**src/rtl/fpu_issue_ctrl.sv**
```systemverilog
// Issue/hazard controller for the fixed-latency FP pipeline: tracks in-flight
// destinations, holds issue on RAW hazards, optional forwarding via FPU_FWD_EN.
module fpu_issue_ctrl #(
    parameter int LAT  = 5,
    parameter int CNTW = 16
) (
    input  logic            clk,
    input  logic            rst_n,
    input  logic            inst_valid,
    output logic            inst_ready,
    input  logic [2:0]      inst_cls,
    input  logic            inst_sub,
    input  logic [4:0]      inst_rd,
    input  logic [4:0]      inst_rs1,
    input  logic [4:0]      inst_rs2,
    input  logic            use_rs1,
    input  logic            use_rs2,
    output logic            is_itof,
    output logic            is_load,
    output logic            is_adsb,
    output logic            is_mult,
    output logic            is_sub,
    output logic            wb_en,
    output logic [4:0]      wb_rd,
    output logic [2:0]      fwd1_sel,
    output logic [2:0]      fwd2_sel,
    output logic [CNTW-1:0] stall_cnt
);

    localparam logic [2:0] CLS_ITOF = 3'd1;
    localparam logic [2:0] CLS_LOAD = 3'd2;
    localparam logic [2:0] CLS_ADSB = 3'd3;
    localparam logic [2:0] CLS_MULT = 3'd4;
    localparam logic [2:0] LAT_S    = 3'(LAT);
`ifdef FPU_FWD_EN
    localparam logic       FWD_EN   = 1'b1;
`else
    localparam logic       FWD_EN   = 1'b0;
`endif

    // First stage at which an entry of the given class holds its result.
    function automatic logic [2:0] ready_stage(input logic [2:0] cls);
        logic [2:0] r;
        case (cls)
            CLS_ITOF: r = 3'd1;
            CLS_LOAD: r = 3'd2;
            CLS_ADSB: r = 3'd3;
            default:  r = LAT_S;
        endcase
        return r;
    endfunction

    logic [LAT:1] stg_v_r;
    logic [4:0]   stg_rd_r  [1:LAT];
    logic [2:0]   stg_cls_r [1:LAT];

    logic       issue_s, alloc_s;
    logic       hit1_s, hit2_s, rdy1_s, rdy2_s, blk1_s, blk2_s;
    logic [2:0] sel1_s, sel2_s;

    // Source match scan: walk oldest to youngest so the youngest hit wins.
    always_comb begin
        hit1_s = 1'b0;
        hit2_s = 1'b0;
        rdy1_s = 1'b0;
        rdy2_s = 1'b0;
        sel1_s = 3'd0;
        sel2_s = 3'd0;
        for (int k = LAT; k >= 1; k--) begin
            if (use_rs1 && stg_v_r[k] && (stg_rd_r[k] == inst_rs1)) begin
                hit1_s = 1'b1;
                sel1_s = 3'(k);
                rdy1_s = (3'(k) >= ready_stage(stg_cls_r[k]));
            end else begin
                hit1_s = hit1_s;
            end
            if (use_rs2 && stg_v_r[k] && (stg_rd_r[k] == inst_rs2)) begin
                hit2_s = 1'b1;
                sel2_s = 3'(k);
                rdy2_s = (3'(k) >= ready_stage(stg_cls_r[k]));
            end else begin
                hit2_s = hit2_s;
            end
        end
    end

    // Hazard resolution; without forwarding every match blocks issue.
    always_comb begin
        blk1_s     = hit1_s & ~(FWD_EN & rdy1_s);
        blk2_s     = hit2_s & ~(FWD_EN & rdy2_s);
        fwd1_sel   = (FWD_EN & hit1_s & rdy1_s) ? sel1_s : 3'd0;
        fwd2_sel   = (FWD_EN & hit2_s & rdy2_s) ? sel2_s : 3'd0;
        inst_ready = ~(blk1_s | blk2_s);
    end

    // Issue qualification and per-class datapath strobes.
    always_comb begin
        issue_s = inst_valid & inst_ready;
        alloc_s = issue_s & (inst_cls >= CLS_ITOF) & (inst_cls <= CLS_MULT);
        is_itof = issue_s & (inst_cls == CLS_ITOF);
        is_load = issue_s & (inst_cls == CLS_LOAD);
        is_adsb = issue_s & (inst_cls == CLS_ADSB);
        is_mult = issue_s & (inst_cls == CLS_MULT);
        is_sub  = issue_s & (inst_cls == CLS_ADSB) & inst_sub;
    end

    // Tracking pipe: free-running shift, bubbles enter when nothing allocates.
    always_ff @(posedge clk or negedge rst_n) begin
        if (!rst_n) begin
            stg_v_r <= {LAT{1'b0}};
            for (int k = 1; k <= LAT; k++) begin
                stg_rd_r[k]  <= 5'd0;
                stg_cls_r[k] <= 3'd0;
            end
        end else begin
            stg_v_r      <= {stg_v_r[LAT-1:1], alloc_s};
            stg_rd_r[1]  <= alloc_s ? inst_rd : 5'd0;
            stg_cls_r[1] <= alloc_s ? inst_cls : 3'd0;
            for (int k = 2; k <= LAT; k++) begin
                stg_rd_r[k]  <= stg_rd_r[k-1];
                stg_cls_r[k] <= stg_cls_r[k-1];
            end
        end
    end

    assign wb_en = stg_v_r[LAT];
    assign wb_rd = stg_rd_r[LAT];

    // Saturating count of cycles where decode waits on a hazard.
    always_ff @(posedge clk or negedge rst_n) begin
        if (!rst_n) begin
            stall_cnt <= {CNTW{1'b0}};
        end else if (inst_valid && !inst_ready && !(&stall_cnt)) begin
            stall_cnt <= stall_cnt + {{(CNTW-1){1'b0}}, 1'b1};
        end else begin
            stall_cnt <= stall_cnt;
        end
    end

endmodule

```
**config.mk**
```make
export PLATFORM = asap7
export DESIGN_NAME = fpu_issue_ctrl
export DESIGN_NICKNAME = d
export VERILOG_FILES = /design/src/rtl/fpu_issue_ctrl.sv
export SDC_FILE = /design/constraint.sdc
export NUM_CORES = 1
export LEC_CHECK = 0
export BUFFER_PORTS_ARGS = -buffer_cell BUFx2_ASAP7_75t_R
export CAP_MARGIN = 20
export CORE_MARGIN = 1
export CORE_UTILIZATION = 30
export CORNER = TC
export CTS_BUF_LIST = BUFx16f_ASAP7_75t_R
export CTS_CLUSTER_DIAMETER = 20
export CTS_CLUSTER_SIZE = 28
export DETAILED_ROUTE_END_ITERATION = 10
export PLACE_DENSITY_LB_ADDON = 0.05
export REMOVE_ABC_BUFFERS = 1
export SYNTH_ARGS = -nofsm -noshare
export SYNTH_HDL_FRONTEND = slang
export SYNTH_SLANG_ARGS = --single-unit
```
**constraint.sdc**
```tcl
# times in ps, capacitances in fF
create_clock -name clk -period 340 [get_ports clk]
set_input_delay 34 -clock clk [delete_from_list [all_inputs] [get_ports clk]]
set_output_delay 34 -clock clk [all_outputs]
set_load 1 [all_outputs]
```
**asap7_excerpts/config.mk**
```make
# Some lines of asap7/config.mk
# A value set with ?= is a default, which the design's own settings replace.
export DONT_USE_CELLS          = *x1p*_ASAP7* *xp*_ASAP7*
export DONT_USE_CELLS          += SDF* ICG*
export MIN_ROUTING_LAYER       ?= M2
export MIN_CLK_ROUTING_LAYER   ?= M4
export MAX_ROUTING_LAYER       ?= M7
```
**asap7_excerpts/tech.lef**
```lef
# Some lines of asap7/lef/asap7_tech_1x_201209.lef
LAYER M2
  TYPE ROUTING ;
  DIRECTION HORIZONTAL ;
  WIDTH 0.018 ;
  PITCH 0.045 0.036 ;
END M2
LAYER M3
  TYPE ROUTING ;
  DIRECTION VERTICAL ;
  PITCH 0.036 ;
  WIDTH 0.018 ;
END M3
LAYER M4
  TYPE ROUTING ;
  DIRECTION HORIZONTAL ;
  PITCH 0.048 ;
  WIDTH 0.024 ;
END M4
LAYER M5
  TYPE ROUTING ;
  DIRECTION VERTICAL ;
  PITCH 0.048 ;
  WIDTH 0.024 ;
END M5
LAYER M6
  TYPE ROUTING ;
  DIRECTION HORIZONTAL ;
  PITCH 0.064 ;
  WIDTH 0.032 ;
END M6
LAYER M7
  TYPE ROUTING ;
  DIRECTION VERTICAL ;
  PITCH 0.064 ;
  WIDTH 0.032 ;
  TYPE ROUTING ;
  DIRECTION VERTICAL ;
END M7
# Some lines of asap7/lef/asap7sc7p5t_28_R_1x_220121a.lef
SITE asap7sc7p5t
  CLASS CORE ;
  SIZE 0.054 BY 0.270 ;
END asap7sc7p5t
```
**asap7_excerpts/setRC.tcl**
```tcl
# Some lines of asap7/setRC.tcl
# Resistance in kohm and capacitance in fF, per um of wire. Final timing uses extracted values instead.
set_layer_rc -layer M2 -resistance 4.62311E-02 -capacitance 1.84542E-01
set_layer_rc -layer M3 -resistance 3.63251E-02 -capacitance 1.53955E-01
set_layer_rc -layer M4 -resistance 2.03083E-02 -capacitance 1.89434E-01
set_layer_rc -layer M5 -resistance 1.93005E-02 -capacitance 1.71593E-01
set_layer_rc -layer M6 -resistance 1.18619E-02 -capacitance 1.76146E-01
set_layer_rc -layer M7 -resistance 1.25311E-02 -capacitance 1.47030E-01
set_wire_rc -signal -resistance 3.23151E-02 -capacitance 1.73323E-01
set_wire_rc -clock -resistance 5.13971E-02 -capacitance 1.44549E-01
```
**asap7_excerpts/cells.lib**
```liberty
/* Parts of the Liberty data used for synthesis and timing (excerpt, values as in the source).
   Cells: for some kinds of gate, the type with the most instances after synthesis of run 1. Some
   cells of the worst setup path after synthesis of run 1 are included. Some of that path's arcs
   have their delay table, with only the index points near the path's slews and loads. Of an arc's
   conditions, only those that set its delay on the path are kept. All files have the units and
   conditions of the first. Everything else is left out. */
/* asap7/lib/NLDM/asap7sc7p5t_INVBUF_RVT_TT_nldm_220122.lib.gz */
library (asap7sc7p5t_INVBUF_RVT_TT_nldm_211120) {
  delay_model : table_lookup;
  capacitive_load_unit (1,ff);
  leakage_power_unit : "1pW";
  time_unit : "1ps";
  voltage_unit : "1V";
  input_threshold_pct_fall : 50;
  input_threshold_pct_rise : 50;
  nom_temperature : 25;
  nom_voltage : 0.7;
  output_threshold_pct_fall : 50;
  output_threshold_pct_rise : 50;
  slew_lower_threshold_pct_fall : 10;
  slew_lower_threshold_pct_rise : 10;
  slew_upper_threshold_pct_fall : 90;
  slew_upper_threshold_pct_rise : 90;
  operating_conditions (PVT_0P7V_25C) {
    process : 1;
    temperature : 25;
    voltage : 0.7;
  }
  lu_table_template (delay_template_7x7_x1) {
    variable_1 : input_net_transition;
    variable_2 : total_output_net_capacitance;
  }
  cell (BUFx6f_ASAP7_75t_R) {
    area : 0.1458;
    pin (Y) {
      direction : output;
      function : "A";
      max_capacitance : 184.32;
      timing () {
        related_pin : "A";
        timing_sense : positive_unate;
        timing_type : combinational;
        cell_rise (delay_template_7x7_x1) {
          index_1 ("10, 20, 40");
          index_2 ("2.88, 5.76, 11.52");
          values ( \
            "16.4199, 18.8364, 23.095", \
            "19.7255, 22.1322, 26.3731", \
            "24.7103, 27.1907, 31.4782" \
          );
        }
      }
    }
    pin (A) {
      direction : input;
      capacitance : 1.20287;
    }
  }
  cell (INVx1_ASAP7_75t_R) {
    area : 0.04374;
    leakage_power () {
      value : 51.1588;
    }
    pin (Y) {
      direction : output;
      function : "!A";
      max_capacitance : 46.08;
    }
    pin (A) {
      direction : input;
      capacitance : 0.619928;
    }
  }
}
/* asap7/lib/NLDM/asap7sc7p5t_OA_RVT_TT_nldm_211120.lib.gz */
library (asap7sc7p5t_OA_RVT_TT_nldm_211120) {
  lu_table_template (delay_template_7x7_x1) {
    variable_1 : input_net_transition;
    variable_2 : total_output_net_capacitance;
  }
  cell (OA31x2_ASAP7_75t_R) {
    area : 0.2187;
    pin (Y) {
      direction : output;
      function : "(A1 * B1) + (A2 * B1) + (A3 * B1)";
      max_capacitance : 92.16;
      timing () {
        related_pin : "A3";
        timing_sense : positive_unate;
        timing_type : combinational;
        cell_rise (delay_template_7x7_x1) {
          index_1 ("5, 10, 20, 40");
          index_2 ("2.88, 5.76");
          values ( \
            "28.948, 35.5849", \
            "30.3392, 36.9512", \
            "33.2785, 39.8913", \
            "39.0822, 45.7021" \
          );
        }
      }
    }
    pin (A1) {
      direction : input;
      capacitance : 0.881756;
    }
    pin (A2) {
      direction : input;
      capacitance : 0.886317;
    }
    pin (A3) {
      direction : input;
      capacitance : 1.06364;
    }
    pin (B1) {
      direction : input;
      capacitance : 0.5018;
    }
  }
}
/* asap7/lib/NLDM/asap7sc7p5t_SEQ_RVT_TT_nldm_220123.lib */
library (asap7sc7p5t_SEQ_RVT_TT_nldm_220123) {
  lu_table_template (delay_template_7x7) {
    variable_1 : input_net_transition;
    variable_2 : total_output_net_capacitance;
  }
  cell (DFFASRHQNx1_ASAP7_75t_R) {
    area : 0.37908;
    leakage_power () {
      value : 288.555;
    }
    pin (QN) {
      direction : output;
      function : "IQN";
      max_capacitance : 46.08;
      timing () {
        related_pin : "CLK";
        timing_sense : non_unate;
        timing_type : rising_edge;
        cell_fall (delay_template_7x7) {
          index_1 ("5, 10, 20");
          index_2 ("2.88, 5.76");
          values ( \
            "67.2161, 80.6453", \
            "68.9454, 82.3745", \
            "72.3062, 85.7377" \
          );
        }
      }
    }
    pin (CLK) {
      direction : input;
      capacitance : 0.462899;
    }
    pin (D) {
      direction : input;
      capacitance : 0.561679;
    }
    pin (RESETN) {
      direction : input;
      capacitance : 0.73979;
    }
    pin (SETN) {
      direction : input;
      capacitance : 1.07945;
    }
    ff (IQN,IQNN) {
      clear : "!SETN";
      clocked_on : "CLK";
      next_state : "!D";
      preset : "!RESETN";
    }
  }
}
/* asap7/lib/NLDM/asap7sc7p5t_SIMPLE_RVT_TT_nldm_211120.lib.gz */
library (asap7sc7p5t_SIMPLE_RVT_TT_nldm_211120) {
  lu_table_template (delay_template_7x7_x1) {
    variable_1 : input_net_transition;
    variable_2 : total_output_net_capacitance;
  }
  cell (AND3x1_ASAP7_75t_R) {
    area : 0.08748;
    pin (Y) {
      direction : output;
      function : "(A * B * C)";
      max_capacitance : 46.08;
      timing () {
        related_pin : "B";
        timing_sense : positive_unate;
        timing_type : combinational;
        cell_rise (delay_template_7x7_x1) {
          index_1 ("10, 20");
          index_2 ("1.44, 2.88");
          values ( \
            "27.8392, 34.2918", \
            "30.0796, 36.5231" \
          );
        }
      }
    }
    pin (A) {
      direction : input;
      capacitance : 0.589755;
    }
    pin (B) {
      direction : input;
      capacitance : 0.553015;
    }
    pin (C) {
      direction : input;
      capacitance : 0.55229;
    }
  }
  cell (AND4x1_ASAP7_75t_R) {
    area : 0.10206;
    pin (Y) {
      direction : output;
      function : "(A * B * C * D)";
      max_capacitance : 46.08;
      timing () {
        related_pin : "D";
        timing_sense : positive_unate;
        timing_type : combinational;
        cell_rise (delay_template_7x7_x1) {
          index_1 ("5, 10");
          index_2 ("0.72, 1.44");
          values ( \
            "29.5886, 33.749", \
            "30.4969, 34.6569" \
          );
        }
      }
    }
    pin (A) {
      direction : input;
      capacitance : 0.59462;
    }
    pin (B) {
      direction : input;
      capacitance : 0.552521;
    }
    pin (C) {
      direction : input;
      capacitance : 0.549304;
    }
    pin (D) {
      direction : input;
      capacitance : 0.567779;
    }
  }
  cell (OR4x2_ASAP7_75t_R) {
    area : 0.11664;
    pin (Y) {
      direction : output;
      function : "(A) + (B) + (C) + (D)";
      max_capacitance : 92.16;
      timing () {
        related_pin : "B";
        timing_sense : positive_unate;
        timing_type : combinational;
        cell_rise (delay_template_7x7_x1) {
          index_1 ("10, 20");
          index_2 ("1.44, 2.88");
          values ( \
            "17.7489, 21.0037", \
            "21.0819, 24.3213" \
          );
        }
      }
    }
    pin (A) {
      direction : input;
      capacitance : 0.594252;
    }
    pin (B) {
      direction : input;
      capacitance : 0.551577;
    }
    pin (C) {
      direction : input;
      capacitance : 0.548324;
    }
    pin (D) {
      direction : input;
      capacitance : 0.565738;
    }
  }
  cell (XOR2x2_ASAP7_75t_R) {
    area : 0.16038;
    leakage_power () {
      value : 239.295;
    }
    pin (Y) {
      direction : output;
      function : "(A * !B) + (!A * B)";
      max_capacitance : 92.16;
      timing () {
        related_pin : "B";
        timing_sense : negative_unate;
        timing_type : combinational;
        when : "A";
        cell_rise (delay_template_7x7_x1) {
          index_1 ("20, 40, 80, 160");
          index_2 ("1.44, 2.88, 5.76");
          values ( \
            "37.7394, 41.5295, 48.0387", \
            "43.6157, 47.4716, 53.9766", \
            "52.0016, 55.7896, 62.2897", \
            "63.9462, 67.7605, 74.2719" \
          );
        }
      }
    }
    pin (A) {
      direction : input;
      capacitance : 0.920837;
    }
    pin (B) {
      direction : input;
      capacitance : 0.972031;
    }
  }
}
```
### Word level (Yosys, flattened, before mapping)

Index checks and enable logic that the tools add are counted.

* register bits after elaboration: 46
* input port bits: 24
* output and inout port bits: 34

* $add $sub $neg: 1
* magnitude comparators: 2
* eq/ne operators: 14
* multiplexer cells: 11
* bitwise gates (word level): 10
* reduce and logical (&&, ||, !) cells: 24

Operators by type and width (number)
* $eq A5 B5 Y1: 10
* $logic_and A1 B1 Y1: 22
* $add A16 B1 Y16 const B: 1
* $reduce_and A16 Y1: 1
* $mux W1: 10
* $and A1 B1 Y1: 8
* $eq A3 B2 Y1 const B: 2
* $mux W5: 1
* $eq A3 B1 Y1 const B: 1
* $eq A3 B3 Y1 const B: 1
* $ge A3 B1 Y1 const B: 1
* $le A3 B3 Y1 const B: 1
* $logic_not A1 Y1: 1
* $not A1 Y1: 1
* $or A1 B1 Y1: 1

### Logic depth before layout (Yosys ltp)

Gate-level depths: netlist of run 1.

* depth in word-level cells: 13
* depth in mapped cells: 9

### Least setup slack after synthesis of run 1

OpenSTA, ideal clock, no wires.

* path type: register to register
* from: register stg_rd_r[19] (netlist bit)
* to: register stall_cnt[2]
* library setup time: 28.6 ps
* data arrival time: 301.1 ps
* slack: 10.3 ps
* cell stages (with the launch flop): 9
* period minus slack after synthesis: 329.7 ps
* cell sequence: DFFASRHQNx1 XOR2x2 AND4x1 AND4x1 OR4x2 OA31x2 BUFx6f AND3x1 XNOR2x1

* cells in the longest elaborated chain, start to end: 7

RTL lines
* start: declaration: RTL line 54 `logic [4:0] stg_rd_r [1:LAT];`
* start signal: indexed assignment: RTL line 120 `stg_rd_r[k] <= stg_rd_r[k-1];`
* $eq A5 B5 Y1 (on tied branches): RTL line 70, 77
* $logic_and A1 B1 Y1 (on tied branches): RTL line 70, 77
* $mux W1 (on tied branches) (2 in a row): RTL line 70, 77
* $or A1 B1 Y1 (*): RTL line 93 `inst_ready = ~(blk1_s | blk2_s);`
* $logic_and A1 B1 Y1 (*) (2 in a row): RTL line 133 `end else if (inst_valid && !inst_ready && !(&stall_cnt)) begin`
* end signal: assignment: RTL line 132 `stall_cnt <= {CNTW{1'b0}};`
* end signal: assignment: RTL line 134 `stall_cnt <= stall_cnt + {{(CNTW-1){1'b0}}, 1'b1};`
* end signal: assignment: RTL line 136 `stall_cnt <= stall_cnt;`
* end: declaration: RTL line 27 `output logic [CNTW-1:0] stall_cnt`

Every way passes the cells marked *; elsewhere a longest branch is shown, timed or not.
A chain may end at the register's enable or synchronous reset.

### Worst setup path in the final report of run 1

* from: register stg_rd_r[22] (netlist bit)
* to: output is_sub

* cells in the longest elaborated chain, start to end: 8

RTL lines
* $eq A5 B5 Y1 (on tied branches): RTL line 70, 77
* $logic_and A1 B1 Y1 (on tied branches): RTL line 70, 77
* $mux W1 (on tied branches): RTL line 70, 77
* $or A1 B1 Y1 (*): RTL line 93
* $not A1 Y1 (*): RTL line 93
* $and A1 B1 Y1 (*): RTL line 98 `issue_s = inst_valid & inst_ready;`
* $and A1 B1 Y1 (*) (2 in a row): RTL line 104 `is_sub = issue_s & (inst_cls == CLS_ADSB) & inst_sub;`
* end: declaration: RTL line 22 `output logic is_sub,`

Marked as above.

### Cells and area after synthesis of run 1, for the excerpt's cell types

Cells by type
* INVx1: number 54, total area 2.362 µm²
* DFFASRHQNx1: number 46, total area 17.438 µm²
* XOR2x2: number 26, total area 4.170 µm²
* AND4x1: number 20, total area 2.041 µm²
* AND3x1: number 19, total area 1.662 µm²
* BUFx6f: number 8, total area 1.166 µm²
* OR4x2: number 2, total area 0.233 µm²
* OA31x2: number 1, total area 0.219 µm²
* types not in the excerpt (23): number 87, total area 10.541 µm²
* all cells: number 263, total area 39.833 µm²

### Slew, load and delay along the worst setup path after synthesis of run 1

OpenSTA, ideal clock, no wires.

* path type: register to register
* clock arrival at the launching flip-flop: 0.0 ps

Arc by arc
* DFFASRHQNx1: timing arc CLK->QN, edge in and out rise->fall, input slew 0.0 ps, load 3.31 fF, arc delay 67.5 ps
* XOR2x2: timing arc B->Y, edge in and out fall->rise, input slew 40.9 ps, load 0.57 fF, arc delay 41.5 ps
* AND4x1: timing arc D->Y, edge in and out rise->rise, input slew 9.5 ps, load 0.55 fF, arc delay 29.4 ps
* AND4x1: timing arc C->Y, edge in and out rise->rise, input slew 13.2 ps, load 0.54 fF, arc delay 29.7 ps
* OR4x2: timing arc B->Y, edge in and out rise->rise, input slew 13.1 ps, load 2.24 fF, arc delay 20.6 ps
* OA31x2: timing arc A3->Y, edge in and out rise->rise, input slew 13.8 ps, load 5.05 fF, arc delay 36.5 ps
* BUFx6f: timing arc A->Y, edge in and out rise->rise, input slew 28.8 ps, load 6.23 fF, arc delay 24.7 ps
* AND3x1: timing arc B->Y, edge in and out rise->rise, input slew 13.9 ps, load 1.51 fF, arc delay 29.0 ps
* XNOR2x1: timing arc B->Y, edge in and out rise->rise, input slew 19.6 ps, load 0.56 fF, arc delay 22.3 ps

* data arrival time: 301.1 ps
* data required time: 311.4 ps
* slack: 10.3 ps

==> run metrics, run 1 <==
status=finished, violations left; violated checks=negative setup slack; die footprint=183 µm²; Max Cap Violations=0; DRT antenna net count=0; cell family with most CP delay=simple AND/OR/NAND/NOR gates; Leak=37.9 nW; post-synthesis cell count=263; die width=13.5 µm; register area share after synthesis=0.438; clock sink total=46; Place WS=-2.56 ps; grt total ovfl=0; P&R area growth vs syn=27.7%; GRT Resource Usage Total=0.0550; largest cells by area after synthesis=DFFASRHQNx1, XOR2x2, INVx1; number of global-route vias before repair=2559; Clock Pin Slew Worst Setup and Hold Paths=12 ps; Yosys Warn Count=1; RSZ-0062 raised after global routing=true; cell taking the most area after synthesis=DFFASRHQNx1; M4 Wirelength=44 µm; row count=42; Final Hold Viols=0; DP Cell Count=448; DR DRC count=0; area share of the largest cell type after synthesis=0.438; largest vdd supply drop=0.00308 V; max-slew violation count=0; wire per inst=1.70 µm; crit-path max FO=4; CTS H-tree depth=2; Clock Tree Buf Depth=2; Worst Path Required=306 ps; M2 layer wirelength in the final routing=325 µm; setup TNS=-286 ps; ratio of cells with drive above 1 in the final layout=0.374; M3 wire len=380 µm; clock latency on the worst-skew pair=42 ps; async set-reset flop share out of synthesis=1.00; root buf cell=BUFx16f; Worst Max-Slew Pin Slew=212 ps; Design Power=0.524 mW; Max Fclk=2.70 GHz; FF/Latch Area=17.4 µm²; CP arrival=337 ps; Unique masters post-synth=31; Final nets=405; final setup fails=19; top routing layer in use=M5; non-filler instance count after layout=464; global-route wire length before repair=1240 µm; clock buffer count from CTS=5; diodes inserted=0; Crit path top cell by count=AND4x1; fin crit share=1.09; count of input and output buffers=51; slowest CP cell=DFFASRHQNx1; Initial Util=0.307; CP Buf/Inv Count=1; DRT Wirelength=788 µm; fin util=0.392; max incr delay on CP=75 ps; largest net degree at the start of global routing=47; Post-Syn Area=39.8 µm²; Fin Clk Skew=3.34 ps; DR pass1 iterations=2; Core Box Area=130 µm²; critical path class=reg2out; worst hold path type=in2reg; Final Critical Period=371 ps; hpwl dp=612 µm; Yosys reg bits=46; final worst setup slack=-31.0 ps; CP endpoint kind=output port; CP startpoint kind=flip-flop; routability cong.=0.530; mean area per synthesized cell=0.151 µm²; Via density=5.53; CTS tree=done; Filler cells=676; critical-path cell list=XOR2x1, AND4x1, AND3x1, OR4x2, NOR3x2, AND3x4, AND4x1, BUFx3; I/O Pins=58; DRT iter0 DRCs=45; power density cells=10300 mW/mm²; Die Ht=13.5 µm; Synth Flop Type=DFFASRHQNx1; vias post-DR=2568; area of the multi-input gates=18.2 µm²; worst relative slew slack=0.337
-- synth_stat cells, types with 2 or more instances --
| master | n |
|---|---|
| AND2x2 | 3 |
| AND2x4 | 5 |
| AND3x1 | 19 |
| AND4x1 | 20 |
| AND5x1 | 2 |
| AOI21x1 | 2 |
| AOI22x1 | 2 |
| BUFx2 | 11 |
| BUFx6f | 8 |
| DFFASRHQNx1 | 46 |
| INVx1 | 54 |
| NAND2x1 | 6 |
| NOR2x1 | 7 |
| OA211x2 | 3 |
| OA21x2 | 2 |
| OA222x2 | 2 |
| OR2x2 | 6 |
| OR3x1 | 3 |
| OR4x2 | 2 |
| XNOR2x1 | 12 |
| XNOR2x2 | 2 |
| XOR2x1 | 12 |
| XOR2x2 | 26 |
-- layout make-up --
| type | count | area share |
|---|---|---|
| clock buffers | 5 | 0.0315 |
| multi-input cells | 141 | 0.357 |
| repair buffers | 81 | 0.129 |
| tie cells | 52 | 0.0447 |
| inverters | 54 | 0.0464 |
| well taps | 84 | 0.0481 |
| clock inverters | 1 | 0.00115 |
| flip-flops and latches | 46 | 0.343 |
-- power breakdown --
part	switching (mW)	internal, mW	leakage (nW)
Clock	0.0595	0.102	2.61
Sequential	0.0216	0.160	7.56
Combinational	0.0835	0.0966	27.7
Total	0.165	0.359	37.9
-- state kept, by name, indices dropped and copies added, names as in the netlist --
| name | count |
|---|---|
| stg_v_r | 5 |
| wb_rd | 5 |
| stg_rd_r | 20 |
| stall_cnt | 16 |
-- placed cells by master (no fill, tap or decap), types with 2 or more instances in the layout --
cell         count
AOI21x1          2
XNOR2x2          2
XNOR2x1         12
OA21x2           2
OR4x2            2
OA211x2          3
AND4x1          20
BUFx16f          5
AND5x1           2
AND2x4           5
BUFx6f           2
XOR2x1          12
AND3x1          17
TIELOx1          6
DFFASRHQNx1     46
NAND2x1          6
TIEHIx1         46
BUFx2           45
NOR2x1           7
OR3x1            3
OR2x2            6
INVx1           54
AOI22x1          2
AND2x2           3
OA222x2          2
XOR2x2          26
BUFx3           34
-- worst paths after layout --
| kind | slack, ps | depth (start not counted) | endpoint | from |
|---|---|---|---|---|
| min in group asynchronous | 36 | 1 | stall_cnt[1]$_DFFE_PN0P_ | rst_n |
| setup reg to reg | -17 | 8 | stall_cnt[13]$_DFFE_PN0P_ | stg_rd_r[18]$_DFF_PN0_ |
| max in group asynchronous | 262 | 1 | wb_rd[1]$_DFF_PN0_ | rst_n |
| setup / recovery | -31 | 8 | is_sub | stg_rd_r[22]$_DFF_PN0_ |
| hold / removal | 12 | 2 | stg_rd_r[24]$_DFF_PN0_ | inst_rd[4] |
| hold reg to reg | 50 | 1 | stg_v_r[4]$_DFF_PN0_ | stg_v_r[3]$_DFF_PN0_ |
-- cell families after synthesis --
group / count (synthesis) / share of synthesized area
xor gates and xnor gates: 52 / 0.218
DFF: 46 / 0.438
other: 2 / 0.00220
AOI/OAI and AO/OA: 13 / 0.0436
and+or+nand+nor: 76 / 0.187
buffers and inverters: 74 / 0.111
-- routing by layer --
metal	global-route usage	vias to the layer above
M6	0	0
M1	-	955
M4	0.0161	36
M3	0.109	105
M7	0	-
M5	0.0217	0
M2	0.123	1472
-- stage by stage --
stage	instance area, µm²	hold slack [ps]
after global placement	47.9	50.3
final	50.9	12.4
after detailed placement	47.9	51.1
after global routing	50.9	10.1
after CTS	50.6	11.5
after floorplan	40.0	12.8
-- repair_timing --
action	4_1_cts	5_1_grt
gates resized for setup	9	3
pin swaps	18	7
endpoints found under the hold margin	0	0
setup buffers	8	2
endpoints found under the setup margin	5	27
hold buffers	0	0
Power figures use the tool's default switching activity.
==> run 2, diff against run 1 <==
--- a/config.mk
+++ b/config.mk
@@ -8,7 +8,7 @@
 export BUFFER_PORTS_ARGS = -buffer_cell BUFx2_ASAP7_75t_R
 export CAP_MARGIN = 20
 export CORE_MARGIN = 1
-export CORE_UTILIZATION = 30
+export CORE_UTILIZATION = 51
 export CORNER = TC
 export CTS_BUF_LIST = BUFx16f_ASAP7_75t_R
 export CTS_CLUSTER_DIAMETER = 20
==> run 2 against run 1 <==
Against the previous run: the run still ends with negative setup slack unresolved; via count is 4.3% lower; die area is 36% lower; routed wire length shrank 17%; cell count fell by 5.2%; sequential share of layout area up 0.68 points; setup slack better by 0.74 ps; critical path depth is 1 higher; worst hold slack improved by 0.70 ps; final area fell by 1.9%; clock skew fell by 0.86 ps; combinational power is essentially flat; flip-flop and latch count unchanged.
==> run metrics, run 2 (same netlist as run 1, synthesis figures left out) <==
status=finished, violations left; violated checks=negative setup slack; final setup fails=6 (-13); largest registers=stg_rd_r: 20 flops, stall_cnt: 16 flops; CTS tree=done; DP Cell Count=427 (-4.7%); Worst Path Required=306 ps (about the same); RSZ-0062 raised after global routing=true; number of global-route vias before repair=2355 (-8.0%); hpwl dp=539 µm (-12%); Clock Pin Slew Worst Setup and Hold Paths=12 ps (about the same); fin crit share=1.09 (-0.00217); row count=32 (-24%); design area=49.9 µm² (-1.9%); worst r2r path cells=8 (unchanged); die footprint=117 µm² (-36%); ratio of cells with drive above 1 in the final layout=0.364 (-0.00932); Hold Path Sink=stg_rd_r[23]$_DFF_PN0_; Worst Hold Depth=2 (unchanged); worst hold path type=in2reg; cell family with most CP delay=simple AND/OR/NAND/NOR gates; root buf cell=BUFx16f; largest vdd supply drop=0.00395 V (+28%); Max Fclk=2.70 GHz (+0.20%); DR pass1 iterations=4 (+2); Filler cells=430 (-36%); DRT Wirelength=654 µm (-17%); FF/Latch Area=17.4 µm² (unchanged); global-route wire length before repair=1080 µm (-13%); non-filler instance count after layout=440 (-5.2%); critical path class=reg2out; hold path startpoint=inst_rd[3]; Final Hold Viols=0 (unchanged); Final nets=399 (-1.5%); worst relative slew slack=0.385 (+0.0485); reg2reg setup slack=2 ps (+19 ps); Leak=36.8 nW (-2.7%); clock latency on the worst-skew pair=41 ps (about the same); slowest CP cell=DFFASRHQNx1; CP Buf/Inv Count=2 (+1); DR DRC count=0 (unchanged); power density cells=10600 mW/mm² (+2.8%); count of input and output buffers=51 (unchanged); routability cong.=0.571 (+7.8%); leading cell type in the layout, fill and taps excluded=INVx1; DRT antenna net count=0 (unchanged); Via density=5.58 (+0.90%); Final Critical Period=370 ps (-0.739 ps); area of the multi-input gates=18.1 µm² (-0.16%); Clock Tree Buf Depth=2 (unchanged); CP endpoint kind=output port; diodes inserted=0 (unchanged); GRT Resource Usage Total=0.0710 (+0.0159); DP Area=47.2 µm² (-1.4%); Die Ht=10.8 µm (-20%); final worst setup slack=-30.2 ps (+0.739 ps); FF-to-FF Start=stg_rd_r[19]$_DFF_PN0_; wire per inst=1.49 µm (-12%); most frequent cells in the layout=INVx1, DFFASRHQNx1, TIEHIx1, BUFx2, BUFx3; max incr delay on CP=60 ps (-15 ps); # hold bufs at CTS=0 (unchanged); clock buffer count from CTS=5 (unchanged); Worst Max-Slew Pin Slew=197 ps (-15.5 ps); Top reg by flops=stg_rd_r; vias post-DR=2457 (-4.3%); die width=10.8 µm (-20%); critical-path cell list=BUFx3, XOR2x2, AND4x1, AND4x1, OR4x2, NOR3x1, AND3x4, AND4x1, BUFx3; Max Cap Violations=0 (unchanged); max-slew violation count=0 (unchanged); largest net degree at the start of global routing=47 (unchanged); crit-path max FO=4 (unchanged); Fin Clk Skew=2.47 ps (-0.862 ps); max reg flops=20 (unchanged); RR Endpoint=stall_cnt[13]$_DFFE_PN0P_; I/O Pins=58 (unchanged); grt total ovfl=0 (unchanged); CP arrival=336 ps (about the same); Crit path top cell by count=AND4x1; Core Box Area=76.0 µm² (-41%); clock sink total=46 (unchanged); CP startpoint kind=flip-flop; P&R area growth vs syn=25.3%; Initial Util=0.524 (+0.217); DRT iter0 DRCs=29 (-36%); CTS H-tree depth=2 (unchanged)
[run 2: worst reg2reg max path: cells and delay by family, from the launching register on]
kind / cells / stage delay (ps)
AO/OA/AOI/OAI: 1 / 46
XOR/XNOR: 2 / 70
buffers and inverters: 1 / 24
flip-flops: 1 / 60
AND/OR/NAND/NOR: 4 / 131
[run 2: how the worst max path moves through the flow]
stage	from	endpoint	slack, ps	cells past startpoint
after floorplan	stall_cnt[1]$_DFFE_PN0P_	stall_cnt[9]$_DFFE_PN0P_	-2	7
after global placement	wb_rd[2]$_DFF_PN0_	is_sub	6	8
after detailed placement	stg_rd_r[22]$_DFF_PN0_	is_sub	4	8
after CTS	wb_rd[2]$_DFF_PN0_	is_sub	-29	8
after global routing	stg_rd_r[19]$_DFF_PN0_	is_sub	-40	9
final	stg_rd_r[19]$_DFF_PN0_	is_sub	-30	9
[run 2: cell type report]
type                    instances  share of cell area
clock inverters                 3             0.00409
repair buffers                 75               0.121
tie cells                      52              0.0456
clock buffers                   5              0.0321
multi-input cells             141               0.363
well taps                      64              0.0374
inverters                      54              0.0473
flip-flops and latches         46               0.350
[run 2: metal layers]
| metal | share of wire | routed length (µm) | GRT usage |
|---|---|---|---|
| M3 | 0.48 | 317 | 0.135 |
| M2 | 0.37 | 244 | 0.160 |
| M6 | 0 | 0 | 0 |
| M4 | 0.087 | 57 | 0.0231 |
| M7 | 0 | 0 | 0 |
| M5 | 0.052 | 34 | 0.0316 |
[run 2: through the flow]
stage / setup TNS, ps / worst slack [ps] / power [mW] / utilization / hold WS [ps]
floorplan: -4.12 / -2.15 / 0.291 / - / 12.8
global placement: 0 / 6.36 / 0.361 / 0.621 / 49.9
detailed placement: 0 / 4.03 / 0.362 / 0.621 / 51.4
CTS: -123 / -29.1 / 0.532 / 0.653 / 12.5
global route: -216 / -40.5 / 0.548 / 0.656 / 10.6
finish: -127 / -30.2 / 0.528 / 0.656 / 13.1
[run 2: repair_timing]
item,4_1_cts,5_1_grt
endpoints found under the setup margin,5,18
setup buffers,5,0
pin swaps,19,2
endpoints found under the hold margin,0,0
gates resized for setup,8,4
[run 2: where the power goes]
group	switching [mW]	total, mW	leakage (nW)	internal, mW
combinational	0.0824	0.179	26.5	0.0962
clock	0.0626	0.167	2.76	0.105
sequential	0.0219	0.182	7.56	0.160
total	0.167	0.528	36.8	0.361
==> run 3, diff against run 2 <==
--- a/config.mk
+++ b/config.mk
@@ -8,7 +8,7 @@
 export BUFFER_PORTS_ARGS = -buffer_cell BUFx2_ASAP7_75t_R
 export CAP_MARGIN = 20
 export CORE_MARGIN = 1
-export CORE_UTILIZATION = 51
+export CORE_UTILIZATION = 56
 export CORNER = TC
 export CTS_BUF_LIST = BUFx16f_ASAP7_75t_R
 export CTS_CLUSTER_DIAMETER = 20
==> constraint.sdc (replaced) <==
# times in ps, capacitances in fF
create_clock -name clk -period 420 [get_ports clk]
set_input_delay 42 -clock clk [delete_from_list [all_inputs] [get_ports clk]]
set_output_delay 42 -clock clk [all_outputs]
set_load 1 [all_outputs]
==> run 3 against run 2 <==
Against the previous run: the flow now finishes without violations; critical path depth is 1 lower; cell count is 6.4% lower; global-route usage is 0.57 points higher; register-to-register slack better by 62 ps; total power is 23% lower; routed wire length is 1.2% lower; critical path type unchanged; critical endpoint unchanged; largest power group unchanged.
==> run metrics, run 3 (same netlist as run 1, synthesis figures left out) <==
max reg flops=20 (unchanged); routability cong.=0.579 (+1.3%); diodes inserted=0 (unchanged); DRT iter0 DRCs=46 (+59%); DP Area=45.4 µm² (-3.8%); largest registers=stg_rd_r: 20 flops, stall_cnt: 16 flops; # hold bufs at CTS=0 (unchanged); number of global-route vias before repair=2230 (-5.3%); design area=47.2 µm² (-5.3%); CP endpoint kind=output port; final worst setup slack=25.6 ps (+55.8 ps); die footprint=109 µm² (-7.3%); fin crit share=0.939; non-filler instance count after layout=412 (-6.4%); Max Fclk=2.54 GHz; FF-to-FF Start=stall_cnt[1]$_DFFE_PN0P_; worst hold path type=in2reg; final setup fails=0 (-6); Hold Path Sink=stg_rd_r[23]$_DFF_PN0_; critical path class=reg2out; cts repair resizes=0 (-8); hold path startpoint=inst_rd[3]; CP Buf/Inv Count=1 (-1); clock buffer count from CTS=5 (unchanged); RSZ-0062 raised after global routing=false; root buf cell=BUFx16f; reg2reg setup slack=64 ps (+62 ps); crit-path max FO=4 (unchanged); ratio of cells with drive above 1 in the final layout=0.313 (-0.0519); max incr delay on CP=75 ps (+14 ps); leading cell type in the layout, fill and taps excluded=INVx1; wire per inst=1.57 µm (+5.5%); worst r2r path cells=7 (-1); DR DRC count=0 (unchanged); slowest CP cell=DFFASRHQNx1; Core Box Area=67.8 µm² (-11%); CTS H-tree depth=2 (unchanged); Clock Pin Slew Worst Setup and Hold Paths=12 ps (about the same); largest vdd supply drop=0.00324 V (-18%); Final Hold Viols=0 (unchanged); Place WS=63.5 ps (+59.4 ps); vias post-DR=2419 (-1.5%); clock sink total=46 (unchanged); Setup Buffers After CTS=0 (-5); worst relative slew slack=0.348 (-0.0371); Clock Tree Buf Depth=2 (unchanged); Design Power=0.408 mW (-23%); RR Endpoint=stall_cnt[10]$_DFFE_PN0P_; DR pass1 iterations=4 (unchanged); Initial Util=0.588 (+0.0638); largest net degree at the start of global routing=47 (unchanged); power density cells=8630 mW/mm² (-18%); I/O Pins=58 (unchanged); critical-path cell list=XOR2x1, AND4x1, AND3x1, OR4x2, NOR3x1, AND3x1, AND4x1, BUFx2; CTS tree=done; CP startpoint kind=flip-flop; DRT Wirelength=646 µm (-1.2%); Die Ht=10.4 µm (-3.7%); status=finished, final reports clean; clock latency on the worst-skew pair=41 ps (about the same); cell family with most CP delay=simple AND/OR/NAND/NOR gates; global-route wire length before repair=1060 µm (-1.4%); CP arrival=352 ps (+16 ps); hpwl dp=527 µm (-2.2%); Filler cells=392 (-8.8%); grt total ovfl=0 (unchanged); Final Critical Period=394 ps; max-slew violation count=0 (unchanged); setup TNS=0 ps (+127 ps); GRT Resource Usage Total=0.0767 (+0.00571); Final nets=375 (-6.0%); Max Cap Violations=0 (unchanged); DP Cell Count=404 (-5.4%); row count=30 (-6.3%); most frequent cells in the layout=INVx1, BUFx2, DFFASRHQNx1, TIEHIx1, XOR2x2; Leak=32.1 nW (-13%); Fin Clk Skew=2.85 ps (+0.378 ps); Top reg by flops=stg_rd_r; Via density=5.87 (+5.1%); DRT antenna net count=0 (unchanged); Worst Path Required=378 ps (+72 ps); count of input and output buffers=51 (unchanged); Worst Max-Slew Pin Slew=209 ps (+11.9 ps); P&R area growth vs syn=18.6%; fin util=0.697 (+0.0407); Worst Hold Depth=2 (unchanged); die width=10.4 µm (-3.7%); worst hold slack=21.2 ps (+8.09 ps)
-- run 3: where the power goes --
group / switching, mW / total [mW] / internal (mW)
clock: 0.0503 / 0.135 / 0.0848
combinational: 0.0543 / 0.116 / 0.0619
sequential: 0.0267 / 0.157 / 0.130
-- run 3: layout make-up --
type | instances | area (µm²) | area share
clock buffers | 5 | 1.60 | 0.0340
clock inverters | 3 | 0.204 | 0.00432
inverters | 54 | 2.36 | 0.0500
multi-input cells | 141 | 17.9 | 0.379
flip-flops and latches | 46 | 17.4 | 0.369
well taps | 60 | 1.75 | 0.0370
tie cells | 52 | 2.27 | 0.0481
repair buffers | 51 | 3.72 | 0.0787
-- run 3: per-layer routing --
metal  wire length, µm  track usage  share of wire
M7                   0            0              0
M6                   0            0              0
M5                  23       0.0223          0.036
M4                  58       0.0299          0.090
M3                 322        0.150           0.50
M2                 242        0.175           0.37
-- run 3: how the worst max path moves through the flow --
stage	slack, ps	cells past startpoint	end	start
5_1_grt	15	8	is_sub	stg_rd_r[20]$_DFF_PN0_
3_5_place_dp	63	7	stall_cnt[10]$_DFFE_PN0P_	stall_cnt[1]$_DFFE_PN0P_
4_1_cts	27	8	is_sub	stg_rd_r[20]$_DFF_PN0_
6_report	26	8	is_sub	wb_rd[2]$_DFF_PN0_
2_1_floorplan	78	7	stall_cnt[9]$_DFFE_PN0P_	stall_cnt[1]$_DFFE_PN0P_
3_3_place_gp	67	7	stall_cnt[9]$_DFFE_PN0P_	stall_cnt[1]$_DFFE_PN0P_
